===== config.mk =====
export PLATFORM = asap7
export DESIGN_NAME = l2_write_buffer
export DESIGN_NICKNAME = d
export VERILOG_FILES = /design/src/rtl/lc3b_types.sv /design/src/rtl/wbuf_storage.sv /design/src/rtl/l2_write_buffer.sv
export SDC_FILE = /design/constraint.sdc
export NUM_CORES = 1
export LEC_CHECK = 0
export ABC_AREA = 1
export BUFFER_PORTS_ARGS = -buffer_cell BUFx2_ASAP7_75t_R
export CAP_MARGIN = 25
export CORE_MARGIN = 1.5
export CORE_UTILIZATION = 51
export CORNER = BC
export CTS_BUF_LIST = BUFx8_ASAP7_75t_R
export DETAILED_ROUTE_END_ITERATION = 7
export GPL_ROUTABILITY_DRIVEN = 0
export HOLD_SLACK_MARGIN = 2.0
export PLACE_DENSITY = 0.82
export SLEW_MARGIN = 20
export SYNTH_ARGS = -nofsm -noshare
export SYNTH_HDL_FRONTEND = slang
export SYNTH_SLANG_ARGS = --single-unit

===== constraint.sdc =====
# times in ps, capacitances in fF
create_clock -name clk -period 1110 [get_ports clk]
set_input_delay 222 -clock clk [delete_from_list [all_inputs] [get_ports clk]]
set_output_delay 222 -clock clk [all_outputs]
set_load 2 [all_outputs]

===== src/rtl/lc3b_types.sv =====
// lc3b_types: shared types and constants for the LC-3b memory hierarchy.
//
// Contents used by the L2 write buffer:
//   lc3b_word, lc3b_cacheline  - address and cacheline payload types
//   lc3b_line_tag              - cacheline tag (address bits above the line offset)
//   LC3B_LINE_OFFSET_BITS      - byte-offset bits within a 16-byte line
//   lc3b_wbuf_state            - write buffer controller states
//   line_tag / line_base       - address <-> tag helpers
package lc3b_types;

  typedef logic [15:0]  lc3b_word;
  typedef logic [127:0] lc3b_cacheline;
  typedef logic [11:0]  lc3b_line_tag;

  localparam int LC3B_LINE_OFFSET_BITS = 4;

  typedef enum logic [2:0] {
    IDLE,
    WRITE,
    READ_L2,
    DRAIN,
    RESP
  } lc3b_wbuf_state;

  function automatic lc3b_line_tag line_tag(input lc3b_word addr);
    return addr[15:LC3B_LINE_OFFSET_BITS];
  endfunction

  // Line-aligned address for a tag; the offset bits are always zero.
  function automatic lc3b_word line_base(input lc3b_line_tag tag);
    return {tag, {LC3B_LINE_OFFSET_BITS{1'b0}}};
  endfunction

endpackage


===== src/rtl/wbuf_storage.sv =====
// wbuf_storage: circular FIFO of buffered cacheline writebacks.
//
// Holds DEPTH entries of {valid, tag, data} plus head/tail pointers and an
// occupancy count. Provides a tag lookup (at most one valid entry per tag).
//
// Ports:
//   clk, reset            clock, asynchronous active-high reset
//   lookup_tag            tag of the current upstream request
//   write_data            data for push / coalesce
//   push                  append {lookup_tag, write_data} at the tail
//   coalesce              overwrite the matching entry's data in place
//   pop                   retire the head entry
//   hit                   some valid entry matches lookup_tag
//   hit_data              data of the matching entry (only with WBUF_READ_FWD_EN)
//   head_tag, head_data   oldest entry, the next one to drain
//   full, empty           occupancy flags
module wbuf_storage
  import lc3b_types::*;
#(
  parameter int DEPTH = 4
) (
  input  logic          clk,
  input  logic          reset,
  input  logic [11:0]   lookup_tag,
  input  logic [127:0]  write_data,
  input  logic          push,
  input  logic          coalesce,
  input  logic          pop,
`ifdef WBUF_READ_FWD_EN
  output logic [127:0]  hit_data,
`endif
  output logic          hit,
  output logic [11:0]   head_tag,
  output logic [127:0]  head_data,
  output logic          full,
  output logic          empty
);

  localparam int PTR_W = $clog2(DEPTH);
  localparam int CNT_W = PTR_W + 1;
  localparam logic [CNT_W-1:0] DEPTH_CNT = CNT_W'(DEPTH);

  logic [DEPTH-1:0] valid;
  lc3b_line_tag     tags [DEPTH];
  lc3b_cacheline    data [DEPTH];
  logic [PTR_W-1:0] head;
  logic [PTR_W-1:0] tail;
  logic [PTR_W-1:0] hit_idx;
  logic [CNT_W-1:0] count;
  logic [DEPTH-1:0] match_vec;

  always_comb begin
    match_vec = '0;
    for (int i = 0; i < DEPTH; i++) begin
      match_vec[i] = valid[i] && (tags[i] == lookup_tag);
    end
  end

  // Tags are unique among valid entries, so a simple last-match scan is
  // enough to turn the match vector into an index.
  always_comb begin
    hit_idx = '0;
    for (int i = 0; i < DEPTH; i++) begin
      if (match_vec[i]) begin
        hit_idx = PTR_W'(i);
      end
    end
  end

  assign hit       = |match_vec;
  assign head_tag  = tags[head];
  assign head_data = data[head];
  assign full      = (count == DEPTH_CNT);
  assign empty     = (count == '0);
`ifdef WBUF_READ_FWD_EN
  assign hit_data  = data[hit_idx];
`endif

  // Payload array: no reset needed, the valid bits decide what is live.
  always_ff @(posedge clk) begin
    if (push) begin
      tags[tail] <= lookup_tag;
      data[tail] <= write_data;
    end else if (coalesce) begin
      data[hit_idx] <= write_data;
    end
  end

  // Push and pop come from different controller states and never coincide.
  always_ff @(posedge clk or posedge reset) begin
    if (reset) begin
      valid <= '0;
      head  <= '0;
      tail  <= '0;
      count <= '0;
    end else begin
      if (push) begin
        valid[tail] <= 1'b1;
        tail        <= tail + PTR_W'(1);
      end
      if (pop) begin
        valid[head] <= 1'b0;
        head        <= head + PTR_W'(1);
      end
      case ({push, pop})
        2'b10:   count <= count + CNT_W'(1);
        2'b01:   count <= count - CNT_W'(1);
        default: ;
      endcase
    end
  end

endmodule


===== src/rtl/l2_write_buffer.sv =====
// l2_write_buffer: posted write buffer between the cache arbiter and L2.
//
// L1 writebacks are acknowledged once stored and drained to L2 whenever no
// upstream request is pending. Read misses pass through to L2; a read never
// overtakes a buffered write to the same line.
//
// Configuration macro: WBUF_READ_FWD_EN
//   defined   - read hits are answered from the buffer
//   undefined - a read hit drains the buffer until the line is gone, then
//               reads it from L2
//
// Ports:
//   clk, reset                 clock, asynchronous active-high reset
//   up_address, up_wdata       upstream request address / writeback data
//   up_read, up_write          upstream request strobes, held until up_resp
//   up_resp, up_rdata          one-cycle completion pulse and read data
//   l2_address, l2_wdata       request to L2
//   l2_read, l2_write          L2 request strobes, held until l2_resp
//   l2_resp, l2_rdata          L2 completion pulse and read data
module l2_write_buffer
  import lc3b_types::*;
#(
  parameter int DEPTH = 4
) (
  input  logic          clk,
  input  logic          reset,
  input  logic [15:0]   up_address,
  input  logic [127:0]  up_wdata,
  input  logic          up_read,
  input  logic          up_write,
  output logic          up_resp,
  output logic [127:0]  up_rdata,
  output logic [15:0]   l2_address,
  output logic [127:0]  l2_wdata,
  output logic          l2_read,
  output logic          l2_write,
  input  logic          l2_resp,
  input  logic [127:0]  l2_rdata
);

  lc3b_wbuf_state state;
  lc3b_wbuf_state idle_next;
  logic           hit;
  logic           full;
  logic           empty;
  logic           push;
  logic           coalesce;
  logic           pop;
  lc3b_line_tag   head_tag;
  lc3b_cacheline  head_data;
`ifdef WBUF_READ_FWD_EN
  lc3b_cacheline  hit_data;
`endif

  // The storage update happens on the IDLE->RESP edge, so no separate
  // WRITE cycle is spent.
  assign push     = (state == IDLE) && up_write && !hit && !full;
  assign coalesce = (state == IDLE) && up_write && hit;
  assign pop      = (state == DRAIN) && l2_resp;

  wbuf_storage #(.DEPTH(DEPTH)) storage (
    .clk        (clk),
    .reset      (reset),
    .lookup_tag (line_tag(up_address)),
    .write_data (up_wdata),
    .push       (push),
    .coalesce   (coalesce),
    .pop        (pop),
`ifdef WBUF_READ_FWD_EN
    .hit_data   (hit_data),
`endif
    .hit        (hit),
    .head_tag   (head_tag),
    .head_data  (head_data),
    .full       (full),
    .empty      (empty)
  );

  // Decision taken in IDLE. Writes win over reads; a write that cannot be
  // stored forces a drain and stays pending until the next IDLE visit.
  always_comb begin
    idle_next = IDLE;
    if (up_write) begin
      idle_next = (hit || !full) ? RESP : DRAIN;
    end else if (up_read) begin
`ifdef WBUF_READ_FWD_EN
      idle_next = hit ? RESP : READ_L2;
`else
      idle_next = hit ? DRAIN : READ_L2;
`endif
    end else if (!empty) begin
      idle_next = DRAIN;
    end
  end

  // Controller and registered outputs. A drain, once started, only ends
  // on l2_resp (or reset).
  always_ff @(posedge clk or posedge reset) begin
    if (reset) begin
      state      <= IDLE;
      up_resp    <= 1'b0;
      up_rdata   <= '0;
      l2_address <= '0;
      l2_wdata   <= '0;
      l2_read    <= 1'b0;
      l2_write   <= 1'b0;
    end else begin
      up_resp <= 1'b0;
      case (state)
        IDLE: begin
          state <= idle_next;
          case (idle_next)
            RESP: begin
              up_resp <= 1'b1;
`ifdef WBUF_READ_FWD_EN
              if (!up_write) begin
                up_rdata <= hit_data;
              end
`endif
            end
            READ_L2: begin
              l2_read    <= 1'b1;
              l2_address <= up_address;
            end
            DRAIN: begin
              l2_write   <= 1'b1;
              l2_address <= line_base(head_tag);
              l2_wdata   <= head_data;
            end
            default: ;
          endcase
        end
        READ_L2: begin
          if (l2_resp) begin
            l2_read  <= 1'b0;
            up_rdata <= l2_rdata;
            up_resp  <= 1'b1;
            state    <= RESP;
          end
        end
        DRAIN: begin
          if (l2_resp) begin
            l2_write <= 1'b0;
            state    <= IDLE;
          end
        end
        default: state <= IDLE;
      endcase
    end
  end

endmodule


Word-level counts from Yosys, hierarchy flattened
Memories as Yosys holds them, arrays and structs flattened. A register that Yosys moved wholly into a read port is not among the register bits.
Index checks and enable logic that the tools add are counted.
Operators by class
  mux-type cells: 35
  shift-type cells: 0
  add/subtract/negate cells: 4
  multiply operators: 0
  equal/unequal tests: 16
  reductions and logical operators: 28
  bitwise logic cells: 3
  divide/modulo/power cells: 0
  $lt $le $gt $ge: 4
Operators by type and width (count)
  $mux 128: 1
  $reduce_or 128->1: 1
  $eq 12x12->1: 4
  $pmux 16 s2: 1
  $mux 1: 15
  $eq 3x2->1 const B: 4
  $mux 3: 4
  $logic_and 1x1->1: 11
  $mux 2: 5
  $pmux 3 s3: 1
  $mux 4: 2
  $reduce_and 2->1: 4
  $reduce_bool 2->1: 4
  $eq 3x3->1 const B: 2
  $logic_not 3->1: 2
  $lt 2x3->1 const B: 2
  $pmux 1 s2: 3
  $pmux 3 s2: 1
  $reduce_and 3->1: 2
  $add 2x1->2 const B: 2
  $and 4x4->4: 1
  $demux 1 s2: 2
  $ge 2x1->1 const B: 2
  $ne 2x1->1 const B: 2
  other kinds (10): 12
Storage, ports and cells
  output and inout port bits: 275
  memory bits (writable): 560
  memories: 2
  register bits: 161
  input port bits: 277
  latch bits: 0
  bits in read-only memories: 0
  logic and storage cells: 102
Memories
  storage.data: words 4, bits a word 128, read ports 1, clocked after Yosys merged registers in 1, write ports 1, RTL line wbuf_storage.sv:45  | lc3b_cacheline data [DEPTH];
  storage.tags: words 4, bits a word 12, read ports 5, clocked after Yosys merged registers in 0, write ports 1, RTL line wbuf_storage.sv:44  | lc3b_line_tag tags [DEPTH];

Logic depth before layout (Yosys ltp)
Gate-level depths: netlist (run 1).
An unclocked memory read counts as a cell.
  word-level depth: 11
  depth in mapped cells: 16
  mapped depth without buffers: 15

Hierarchy
A second synthesis (run 1) with hierarchy kept.
Second synthesis, totals
  cell total of the unflattened synthesis: 4778
  area, all modules: 651.843 um^2
By module, submodules not included
  wbuf_storage: instances 1, sequential area each 167.466 um^2, area each 440.506 um^2, cells an instance 3375
  l2_write_buffer: instances 1, sequential area each 105.384 um^2, area each 211.337 um^2, cells an instance 1403

Worst setup path after synthesis (run 1)
Ideal clock, no wire load.
  path kind: in2reg
  start point: input port up_address[6]
  end point: memory storage.data[1][17] (netlist name)
  library setup time: 15.4 ps
  path buffers: 4
  arrival: 447.1 ps
  cell stages on the path: 15
  data required time: 1094.6 ps
  slack: 647.5 ps
  cell sequence: BUFx3 XNOR2x2 NOR2x1 NAND2x1 NOR2x1 NAND2x1 NAND2x2 OAI21x1 NAND2x1 NAND2x1 BUFx3 BUFx4f BUFx2 OAI21x1 NAND2x2
On the way
  longest elaborated chain between the ends: 10
  elaborated cells on any way between the ends: 24
  classes of those cells: eq/ne (4); mux (10); reduce/logical (10)
RTL lines
  start: declaration: RTL line l2_write_buffer.sv:27  | input logic [15:0] up_address,
  $eq 12x12->1: RTL line wbuf_storage.sv:55  | match_vec[i] = valid[i] && (tags[i] == lookup_tag);
  $logic_and 1x1->1: RTL line wbuf_storage.sv:55
  $reduce_or 4->1: RTL line wbuf_storage.sv:70  | assign hit = |match_vec;
  $logic_not 1->1: RTL line l2_write_buffer.sv:57  | assign push = (state == IDLE) && up_write && !hit && !full;
  $logic_and 1x1->1 (2 in series): RTL line l2_write_buffer.sv:57
  $mux 1: RTL line wbuf_storage.sv:81  | if (push) begin
  $mux 1 (implied by the code): RTL line wbuf_storage.sv:85  | data[hit_idx] <= write_data;
  $reduce_or 128->1 (no line)
  $mux 2 (no line) or $mux 1 (tied branches)
  end: declaration: RTL line wbuf_storage.sv:45
Parallel ways exist; a longest one is shown, timed or not.

Worst setup path after layout (run 1)
  start point: input port up_address[4]
  end point: register l2_wdata[94], read port of storage.data
On the way
  longest elaborated chain between the ends: 8
  elaborated cells on any way between the ends: 16
  classes of those cells: eq/ne (5); mux (4); reduce/logical (7)
RTL lines
  $eq 12x12->1: RTL line wbuf_storage.sv:55
  $logic_and 1x1->1: RTL line wbuf_storage.sv:55
  $reduce_or 4->1 (*): RTL line wbuf_storage.sv:70
  $mux 1 or $logic_or 1x1->1 (tied branches): RTL line l2_write_buffer.sv:89, l2_write_buffer.sv:84
  $mux 2 or $mux 3 (tied branches): RTL line l2_write_buffer.sv:85, l2_write_buffer.sv:84
  $mux 3 (*): RTL line l2_write_buffer.sv:83  | if (up_write) begin
  $eq 3x2->1 (*): RTL line l2_write_buffer.sv:112  | case (idle_next)
  $reduce_and 2->1 (no line) (*)
  end: declaration: RTL line l2_write_buffer.sv:34  | output logic [127:0] l2_wdata,
Mark *: on every way between the ends. The rest lies on a longest branch, timed or not.
A chain may end at the register's enable or synchronous reset.

==> run_results.csv, run 1 <==
group,metric,value,unit
die,core_area,0.001398,mm2
power_and_ir_drop,total_power,6.725,mW
worst_setup_path,cp_num_buf_inv,2,
die,die-area,0.001645,mm2
layout,n_antenna_cell,0,
worst_setup_path,crit_family,"simple AND/OR/NAND/NOR gates",
detailed_routing,firstDrtPassIters,6,
clock_tree,cts_hold_buf,0,
layout,drive_above_1_share,22.56,%
sta,timing.fmax,1551,MHz
worst_setup_path,crit_path_max_fanout,37,
detailed_routing,via_per_inst,7.471,
layout,post-route-util,54.85,%
min_path,min_path_type,"reg2reg",
grt,grt_pass1_wl,23160,um
detailed_routing,wl_per_cell,2.536,um
clock_tree,cts_setup_buffers,0,
worst_setup_path,cpMostUsedCell,"NOR2x2",
clock_tree,cts-root-buf,"BUFx8",
synthesis,synth_seq_cells,849,
detailed_routing,wl,15080,um
layout,fillCellCount,6470,
sta,timing.final.crit_share,58.07,%
clock_tree,cts_buffer_depth,3,
synthesis,synth_seq_area_share,37.92,%
clock_tree,cts_max_level,3,
die,io_pins,552,
detailed_routing,vias,44405,
sta,worst_pin_slew,299.5,ps
worst_setup_path,crit_required,1175,ps
clock_tree,cts_tree,"built",
die,die-height,40.56,um
layout,seq_area,272.9,um2
worst_setup_path,path_cells,"BUFx2 -> XOR2x2 -> NAND2x1 -> NOR2x1 -> NAND2x1 -> NOR2x2 -> NOR2x2 -> NAND2x2 -> NOR2x1 -> NOR2x2 -> NOR2x2 -> NAND2x2 -> BUFx6f -> OAI21x1",
sta,whs,38.70,ps
synthesis,ys_warn_count,1,
flow_run,drv_cap,0,
clock_tree,ctsResizeCount,0,
placed_design,port_buffers,551,
sta,hold_viol,0,
detailed_routing,antenna_left,0,
min_path,hold_depth,1,
power_and_ir_drop,power_density,8768,mW/mm2
worst_setup_path,critPathMaxStageDelay,102,ps
layout,final_cell_mix,"912 x INVx1, 854 x OAI21x1, 560 x DFFHQNx1",
synthesis,yosysUniqueCellTypes,39,
die,core.rowCount,138,
sta,slew_viol_final,0,
power_and_ir_drop,vdd_drop_max,3.617,mV
worst_setup_path,crit_type,"in2reg",
sta,fin_crit,644.6,ps
layout,final_nets,5791,
synthesis,avgSynthCellArea,0.1437,um2
clock_tree,cts_made_buffers,100,
grt,grt_pass1_vias,40261,
power_and_ir_drop,cellLeakagePower,408.3,nW
sta,clock_skew,6.414,ps
layout,area.growth.synth_to_final,6.598,%
grt,grt-ovfl-total,0,
worst_setup_path,crit_path_end_kind,"register",
die,die_x,40.56,um
sta,setup_viol,0,
grt,grt_max_degree,98,
die,start_util,51.46,%
worst_setup_path,critical_path_arrival,709,ps
layout,final_common_cell,"INVx1",
layout,multi_input_area,356.5,um2
clock_tree,clkTransAtPathRegs,12,ps
detailed_routing,drc_errors,0,
run_status,status,"finished clean",
sta,slew_headroom,6.419,%
grt,track_usage,10.85,%
sta,finalSetupTns,0,ps
sta,rsz0062_at_grt,"false",
detailed_routing,drtIter0Drc,973,
worst_setup_path,r2r_cells,14,
clock_tree,cts_sinks,849,
worst_setup_path,cp_num_cells,14,
placed_design,hpwl,10430,um
synthesis,syn-cell-area,719.5,um2
worst_setup_path,critPathSlowestCell,"NAND2x2",
synthesis,synthCells,5008,
clock_tree,clkLatencyLatePin,76,ps
worst_setup_path,start_kind,"primary input",
## state kept, by name, indices dropped and copies added, names as in the netlist
signal	count
l2_wdata	128
up_rdata	128
l2_read	1
storage.tags	48
storage.data	512
storage.tail	2
l2_address	16
storage.count	3
l2_write	1
storage.head	2
state	3
up_resp	1
storage.valid	4
## final timing paths
path / slack, ps / start / to
hold / removal: 39 / storage.valid[0]$_DFF_PP0_ / storage.valid[0]$_DFF_PP0_
max in group asynchronous: 807 / reset / l2_wdata[54]$_DFFE_PP0P_
setup reg to reg: 595 / storage.tags[3][0]$_DFFE_PP_ / l2_wdata[94]$_DFFE_PP0P_
hold reg to reg: 39 / storage.valid[0]$_DFF_PP0_ / storage.valid[0]$_DFF_PP0_
min in group asynchronous: 159 / reset / up_rdata[122]$_DFFE_PP0P_
setup / recovery: 465 / up_address[4] / l2_wdata[94]$_DFFE_PP0P_
## metal layers
metal  routed length (um)  part of all wire [%]  vias up  track usage, %
M7                      0                     0        -               0
M3                   7172                    48     2675           21.03
M2                   5276                    35    24657           25.03
M1                      -                     -    16697               -
M6                      0                     0        0               0
M5                    602                   4.0        4           2.985
M4                   2025                    13      372           4.283
## final cells by class
| cell class | count | share of cell area, % |
|---|---|---|
| Sequential cell | 849 | 35.57 |
| Clock buffer | 126 | 2.874 |
| Tap cell | 346 | 1.315 |
| Tie cell | 289 | 1.648 |
| Inverter | 876 | 5.030 |
| Clock inverter | 60 | 0.3897 |
| Multi-Input combinational cell | 2768 | 46.47 |
| Timing Repair Buffer | 630 | 6.697 |
## cells by family after synthesis
kind of cell | Yosys count | synth area share (%)
DFF | 849 | 37.92
other | 1 | 0.006079
xor gates and xnor gates | 44 | 0.9848
and+or+nand+nor | 1434 | 26.18
AOI/OAI and AO/OA | 1290 | 22.31
buffers and inverters | 1390 | 12.60
## metrics by stage
| step | setup slack [ps] | cells | area, um2 |
|---|---|---|---|
| after floorplan | 336.5 | 5296 | 732.1 |
| after global placement | 443.8 | 5745 | 738.1 |
| after detailed placement | 416.5 | 5747 | 738.7 |
| after CTS | 499.3 | 5933 | 763.7 |
| after global routing | 467.9 | 5944 | 767.0 |
| final | 465.4 | 5944 | 767.0 |
## cell usage after synthesis, drive strengths merged
cell       number  area, um2
OAI21         854      99.61
AO21          131      11.46
AOI221        128      26.13
XOR2           32      5.161
OR4             2     0.2041
AOI22           8      1.166
TIEHI           1    0.04374
NAND2         666      82.06
NAND3         523      83.88
NOR2          214      19.30
AO221          12      1.750
BUF           514      52.14
DFFASRHQN     289      109.6
DFFHQN        560      163.3
INV           876      38.52
AO22          140      18.37
AND2           12      1.166
OAI22           2     0.2916
AND4            1     0.1021
NOR3            4     0.6415
XNOR2          12      1.925
OR2             3     0.2624
AOI21          13      1.516
OA21            2     0.2041
AND3            9     0.7873
## where the power goes
group | leakage [nW] | internal (mW) | switching [mW]
sequential | 121 | 2.03 | 0.225
clock | 20.6 | 0.523 | 0.428
combinational | 267 | 1.18 | 2.34
Note: power is estimated with default switching activity, not from simulation.
==> inputs of run 2 (changes only) <==
--- a/config.mk
+++ b/config.mk
@@ -15,7 +15,7 @@
 export DETAILED_ROUTE_END_ITERATION = 7
 export GPL_ROUTABILITY_DRIVEN = 0
 export HOLD_SLACK_MARGIN = 2.0
-export PLACE_DENSITY = 0.82
+export PLACE_DENSITY = 0.85
 export SLEW_MARGIN = 20
 export SYNTH_ARGS = -nofsm -noshare
 export SYNTH_HDL_FRONTEND = slang
==> constraint.sdc (replaced) <==
# times in ps, capacitances in fF
create_clock -name clk -period 550 [get_ports clk]
set_input_delay 110 -clock clk [delete_from_list [all_inputs] [get_ports clk]]
set_output_delay 110 -clock clk [all_outputs]
set_load 2 [all_outputs]
==> run_results.csv, run 2 (synthesis gave the netlist of run 1 again) <==
group,metric,value,unit
run_status,status,"finished clean",
detailed_routing,drc_errors,0,
sta,setup_viol,0,
clock_tree,ctsResizeCount,0,
die,core.rowCount,138,
layout,final_nets,5867,
power_and_ir_drop,p_int,7.548,mW
detailed_routing,antenna_left,0,
sta,clock_skew,7.988,ps
layout,stdcell_area,772.2,um2
layout,drive_above_1_share,23.43,%
power_and_ir_drop,p_switching,6.086,mW
worst_setup_path,setup.worst_path.start,"up_address[4]",
die,core_area,0.001398,mm2
worst_setup_path,cp-endpoint,"storage.data[1][55]$_DFFE_PP_",
power_and_ir_drop,vdd_drop_max,8.194,mV
power_and_ir_drop,p_clk_share,13.7,%
power_and_ir_drop,comb_power_share,52.9,%
worst_setup_path,crit_path_max_fanout,65,
grt,grt-ovfl-total,0,
power_and_ir_drop,total_power,13.63,mW
layout,largestRegisters,"storage.data: 512 flops, l2_wdata: 128 flops, up_rdata: 128 flops",
layout,final_cells,6018,
die,die_x,40.56,um
detailed_routing,wl_m4,1883,um
sta,slew_viol_final,0,
clock_tree,clkTransAtPathRegs,12,ps
placed_design,dp.cells,5833,
worst_setup_path,worst-r2r-setup-slack,174,ps
power_and_ir_drop,pwr-share-seq,33.4,%
grt,grt_pass1_vias,41111,
layout,final_common_cell,"INVx1",
power_and_ir_drop,power_density,17660,mW/mm2
sta,fin_crit,394.4,ps
worst_setup_path,r2r-end,"storage.data[1][55]$_DFFE_PP_",
layout,area.growth.synth_to_final,7.315,%
worst_setup_path,crit_type,"in2reg",
detailed_routing,wl_per_cell,2.548,um
grt,track_usage,11.00,%
worst_setup_path,r2r_cells,13,
flow_run,drv_cap,0,
sta,slew_headroom,6.171,%
sta,rsz0062_at_grt,"false",
grt,grt_max_degree,129,
clock_tree,cts_tree,"built",
clock_tree,cts_buffer_depth,3,
worst_setup_path,crit_required,620,ps
detailed_routing,m3WireLength,7478,um
clock_tree,cts-root-buf,"BUFx8",
detailed_routing,m2_length,5390,um
clock_tree,cts_sinks,849,
detailed_routing,vias,45052,
clock_tree,clkLatencyLatePin,77,ps
layout,fillCellCount,6249,
detailed_routing,firstDrtPassIters,7,
min_path,min_path_type,"reg2reg",
layout,final_cell_mix,"920 x INVx1, 854 x OAI21x1, 560 x DFFHQNx1",
die,die-area,0.001645,mm2
layout,top_register,"storage.data",
clock_tree,cts_hold_buf,0,
placed_design,post_dp_cell_area,747.7,um2
die,start_util,51.46,%
placed_design,port_buffers,551,
power_and_ir_drop,switching_share,44.64,%
worst_setup_path,crit_path_end_kind,"register",
power_and_ir_drop,cellLeakagePower,412.9,nW
die,die-height,40.56,um
layout,largest_reg_flops,512,
sta,hold_viol,0,
sta,finalSetupTns,0,ps
layout,n_antenna_cell,0,
worst_setup_path,critical_path_arrival,465,ps
detailed_routing,via_per_inst,7.486,
clock_tree,cts_max_level,3,
placed_design,hpwl,11140,um
grt,grt_pass1_wl,23440,um
worst_setup_path,start_kind,"primary input",
worst_setup_path,r2r-start,"storage.tags[1][6]$_DFFE_PP_",
clock_tree,cts_setup_buffers,0,
detailed_routing,drtIter0Drc,843,
sta,timing.fmax,2535,MHz
detailed_routing,wl,15330,um
sta,whs,40.24,ps
clock_tree,cts_made_buffers,100,
sta,timing.final.crit_share,71.71,%
sta,worst_pin_slew,300.3,ps
die,io_pins,552,
==> run 2: worst max-delay path: stages <==
cell and delay, ps:
BUFx2 30, XOR2x2 32, NAND2x1 11, NOR2x1 9
NAND2x1 14, NOR2x2 12, NOR2x2 14, AOI21x1 17
NOR2x1 15, NOR2x2 32, BUFx24 46, NAND3x1 46
NAND2x2 8
==> run 2: worst min-delay path by stage <==
stage / from / endpoint / cells past startpoint
finish: l2_write$_DFFE_PP0P_ / l2_write$_DFFE_PP0P_ / 1
global route: l2_rdata[43] / up_rdata[43]$_DFFE_PP0P_ / 2
CTS: l2_rdata[10] / up_rdata[10]$_DFFE_PP0P_ / 2
detailed placement: l2_write$_DFFE_PP0P_ / l2_write$_DFFE_PP0P_ / 1
global placement: l2_write$_DFFE_PP0P_ / l2_write$_DFFE_PP0P_ / 1
floorplan: l2_write$_DFFE_PP0P_ / l2_write$_DFFE_PP0P_ / 1
==> run 2: metal layers <==
metal  global-route usage (%)  share of wire, %
M5                      2.873               3.8
M7                          0                 0
M2                      25.37                35
M6                          0                 0
M4                      3.563                12
M3                      22.04                49
==> run 2: through the flow <==
| step | util [%] | setup slack [ps] |
|---|---|---|
| global route | 55.22 | 143.9 |
| floorplan | - | 168.2 |
| detailed placement | 53.47 | 102.9 |
| global placement | 53.47 | 106.9 |
| finish | 55.22 | 155.6 |
| CTS | 55.20 | 191.6 |
==> run 2: layout make-up <==
class / instances / area [um2] / area share, %
multi-input cells: 2768 / 356.5 / 46.16
flip-flops and latches: 849 / 272.9 / 35.34
repair buffers: 706 / 57.40 / 7.434
inverters: 876 / 38.62 / 5.002
clock buffers: 120 / 21.00 / 2.719
tie cells: 289 / 12.64 / 1.637
well taps: 346 / 10.09 / 1.307
clock inverters: 64 / 3.120 / 0.4041
==> run 2: power by group through the flow <==
stage               clock network (mW)  registers, mW  logic (mW)
detailed placement                   0           4.62        7.20
global route                      1.96           4.60        7.53
global placement                     0           4.60        7.11
CTS                               1.88           4.55        7.22
finish                            1.87           4.55        7.21
floorplan                            0           4.57        6.43
==> inputs of run 3 (changes only) <==
--- a/config.mk
+++ b/config.mk
@@ -5,7 +5,7 @@
 export SDC_FILE = /design/constraint.sdc
 export NUM_CORES = 1
 export LEC_CHECK = 0
-export ABC_AREA = 1
+export ABC_AREA = 0
 export BUFFER_PORTS_ARGS = -buffer_cell BUFx2_ASAP7_75t_R
 export CAP_MARGIN = 25
 export CORE_MARGIN = 1.5
@@ -15,7 +15,7 @@
 export DETAILED_ROUTE_END_ITERATION = 7
 export GPL_ROUTABILITY_DRIVEN = 0
 export HOLD_SLACK_MARGIN = 2.0
-export PLACE_DENSITY = 0.85
+export PLACE_DENSITY = 0.86
 export SLEW_MARGIN = 20
 export SYNTH_ARGS = -nofsm -noshare
 export SYNTH_HDL_FRONTEND = slang
==> constraint.sdc (replaced) <==
# times in ps, capacitances in fF
create_clock -name clk -period 320 [get_ports clk]
set_input_delay 64 -clock clk [delete_from_list [all_inputs] [get_ports clk]]
set_output_delay 64 -clock clk [all_outputs]
set_load 2 [all_outputs]
==> run_results.csv, run 3 <==
group,metric,value,unit
detailed_routing,antenna_left,0,
placed_design,port_buffers,551,
detailed_routing,via_per_inst,7.391,
power_and_ir_drop,cellLeakagePower,380.7,nW
clock_tree,cts_buffer_depth,3,
synthesis,ys_warn_count,1,
detailed_routing,drtIter0Drc,1258,
min_path,min_path_type,"in2async",
die,core.rowCount,123,
sta,clock_skew,6.513,ps
worst_setup_path,critPathMaxStageDelay,47,ps
sta,slew_viol_final,0,
worst_setup_path,crit_family,"simple AND/OR/NAND/NOR gates",
detailed_routing,wl,13600,um
die,core_area,0.001106,mm2
sta,hold_viol,0,
synthesis,synthCells,4160,
layout,multi_input_area,237.7,um2
sta,whs,11.64,ps
synthesis,synth_top_area_cell,"DFFHQNx1",
power_and_ir_drop,vdd_drop_max,14.23,mV
detailed_routing,firstDrtPassIters,5,
layout,final_nets,5522,
sta,worst_pin_slew,207.6,ps
sta,finalSetupTns,0,ps
synthesis,ys_async_sr_fraction,34.04,%
clock_tree,cts_sinks,849,
worst_setup_path,path_cells,"XNOR2x2 -> OR4x1 -> OR4x1 -> NAND2x2 -> BUFx3 -> OA31x2 -> OR2x6 -> BUFx6f -> OR3x1 -> OA21x2",
sta,timing.final.crit_share,97.73,%
placed_design,hpwl,9502,um
synthesis,synth_common_cells,"585 x INVx1, 571 x NAND2x1, 560 x DFFHQNx1",
worst_setup_path,critical_path_arrival,370,ps
synthesis,synth_seq_area_share,48.06,%
worst_setup_path,cp_num_buf_inv,2,
layout,n_antenna_cell,0,
synthesis,yosysMostFrequentCell,"INVx1",
synthesis,yosysTopAreaCellShare,28.76,%
die,die-height,36.36,um
layout,seq_area,272.9,um2
die,io_pins,552,
layout,final_cell_mix,"812 x BUFx2, 634 x INVx1, 570 x NAND2x1",
layout,final_common_cell,"BUFx2",
die,die-area,0.001322,mm2
power_and_ir_drop,power_density,33240,mW/mm2
die,start_util,51.31,%
die,die_x,36.36,um
sta,fin_crit,312.7,ps
worst_setup_path,crit_required,378,ps
clock_tree,cts-root-buf,"BUFx8",
sta,slew_headroom,35.13,%
synthesis,syn-cell-area,567.7,um2
detailed_routing,m3WireLength,6672,um
synthesis,synth_area_leaders,"DFFHQNx1 29%, DFFASRHQNx1 19%, OA21x2 9.9%",
layout,area.growth.synth_to_final,17.24,%
clock_tree,cts_made_buffers,96,
synthesis,yosysUniqueCellTypes,39,
sta,timing.fmax,3198,MHz
layout,fillCellCount,4791,
synthesis,synth_seq_cells,849,
clock_tree,cts_tree,"built",
layout,top_register,"storage.data",
worst_setup_path,cpMostUsedCell,"OR4x1",
grt,grt_pass1_vias,37649,
flow_run,drv_cap,0,
worst_setup_path,critPathSlowestCell,"DFFHQNx1",
worst_setup_path,crit_path_end_kind,"register",
sta,rsz0062_at_grt,"false",
worst_setup_path,crit_path_max_fanout,23,
layout,drive_above_1_share,38.86,%
grt,track_usage,12.01,%
grt,grt_max_degree,102,
layout,post-route-util,60.15,%
detailed_routing,wl_per_cell,2.415,um
synthesis,ys.flop_type,"DFFHQNx1",
clock_tree,cts_max_level,3,
clock_tree,clkLatencyLatePin,75,ps
detailed_routing,vias,41628,
detailed_routing,drc_errors,0,
worst_setup_path,crit_type,"reg2reg",
run_status,status,"finished clean",
synthesis,avgSynthCellArea,0.1365,um2
worst_setup_path,start_kind,"register",
clock_tree,clkTransAtPathRegs,12,ps
detailed_routing,wl_m4,2078,um
layout,largestRegisters,"storage.data: 512 flops, l2_wdata: 128 flops, up_rdata: 128 flops",
detailed_routing,m2_length,4309,um
layout,largest_reg_flops,512,
grt,grt-ovfl-total,0,
sta,setup_viol,0,
grt,grt_pass1_wl,20560,um
run 3: report_power, final:
group | switching, mW | internal (mW)
clock | 1.46 | 1.62
combinational | 4.76 | 5.48
sequential | 1.33 | 7.48
run 3: final cells by class:
cell class	count	area share, %
Tie cell	289	1.899
Sequential cell	849	41.00
Clock buffer	111	2.918
Inverter	585	3.858
Clock inverter	66	0.5499
Timing Repair Buffer	1022	12.71
Multi-Input combinational cell	2402	35.72
Tap cell	308	1.349
run 3: cells by family (layout without fill, tap and decap cells):
| logic type | after synthesis | in the layout | synth area share (%) |
|---|---|---|---|
| AO/OA/AOI/OAI | 1407 | 1407 | 25.54 |
| XOR/XNOR | 64 | 64 | 1.847 |
| buffers and inverters | 908 | 1784 | 10.08 |
| flip-flops | 849 | 849 | 48.06 |
| other | 1 | 289 | 0.007705 |
| AND/OR/NAND/NOR | 931 | 931 | 14.47 |
run 3: tightest hold or removal path: stages:
cell,delay [ps]
BUFx2,11
BUFx2,16
INVx6,21
run 3: timing repair:
item,CTS,global route
endpoints found under the setup margin,0,43
hold buffers,261,0
endpoints found under the hold margin,629,0
setup buffers,0,3
gates resized for setup,0,1
run 3: path summary, 6_finish.rpt:
kind | from | slack (ps) | endpoint | cells after the start
setup reg to reg | storage.tags[0][7]$_DFFE_PP_ | 7 | l2_wdata[63]$_DFFE_PP0P_ | 10
min in group clk | up_address[12] | 14 | storage.tags[0][8]$_DFFE_PP_ | 2
max in group asynchronous | reset | 200 | up_rdata[43]$_DFFE_PP0P_ | 4
hold / removal | reset | 12 | l2_wdata[52]$_DFFE_PP0P_ | 3
setup / recovery | storage.tags[0][7]$_DFFE_PP_ | 7 | l2_wdata[63]$_DFFE_PP0P_ | 10
hold reg to reg | l2_write$_DFFE_PP0P_ | 40 | l2_write$_DFFE_PP0P_ | 1
run 3: metrics by stage:
stage          power (mW)  worst slack (ps)  cell area (um2)  cells
2_1_floorplan       17.17            0.1724            580.3   4448
3_3_place_gp        18.76            -32.58            622.8   5190
3_5_place_dp        18.93            -34.45            623.1   5191
4_1_cts             22.01             5.163            665.3   5629
5_1_grt             22.76            0.4135            665.5   5632
6_report            22.12             7.280            665.5   5632
run 3: metal layers:
layer	track usage (%)	part of all wire [%]	vias to the layer above
M1	-	-	15445
M2	26.67	32	22271
M3	24.90	49	3418
M4	4.035	15	492
M5	3.158	3.9	2
M6	0	0.022	0
M7	0	0	-
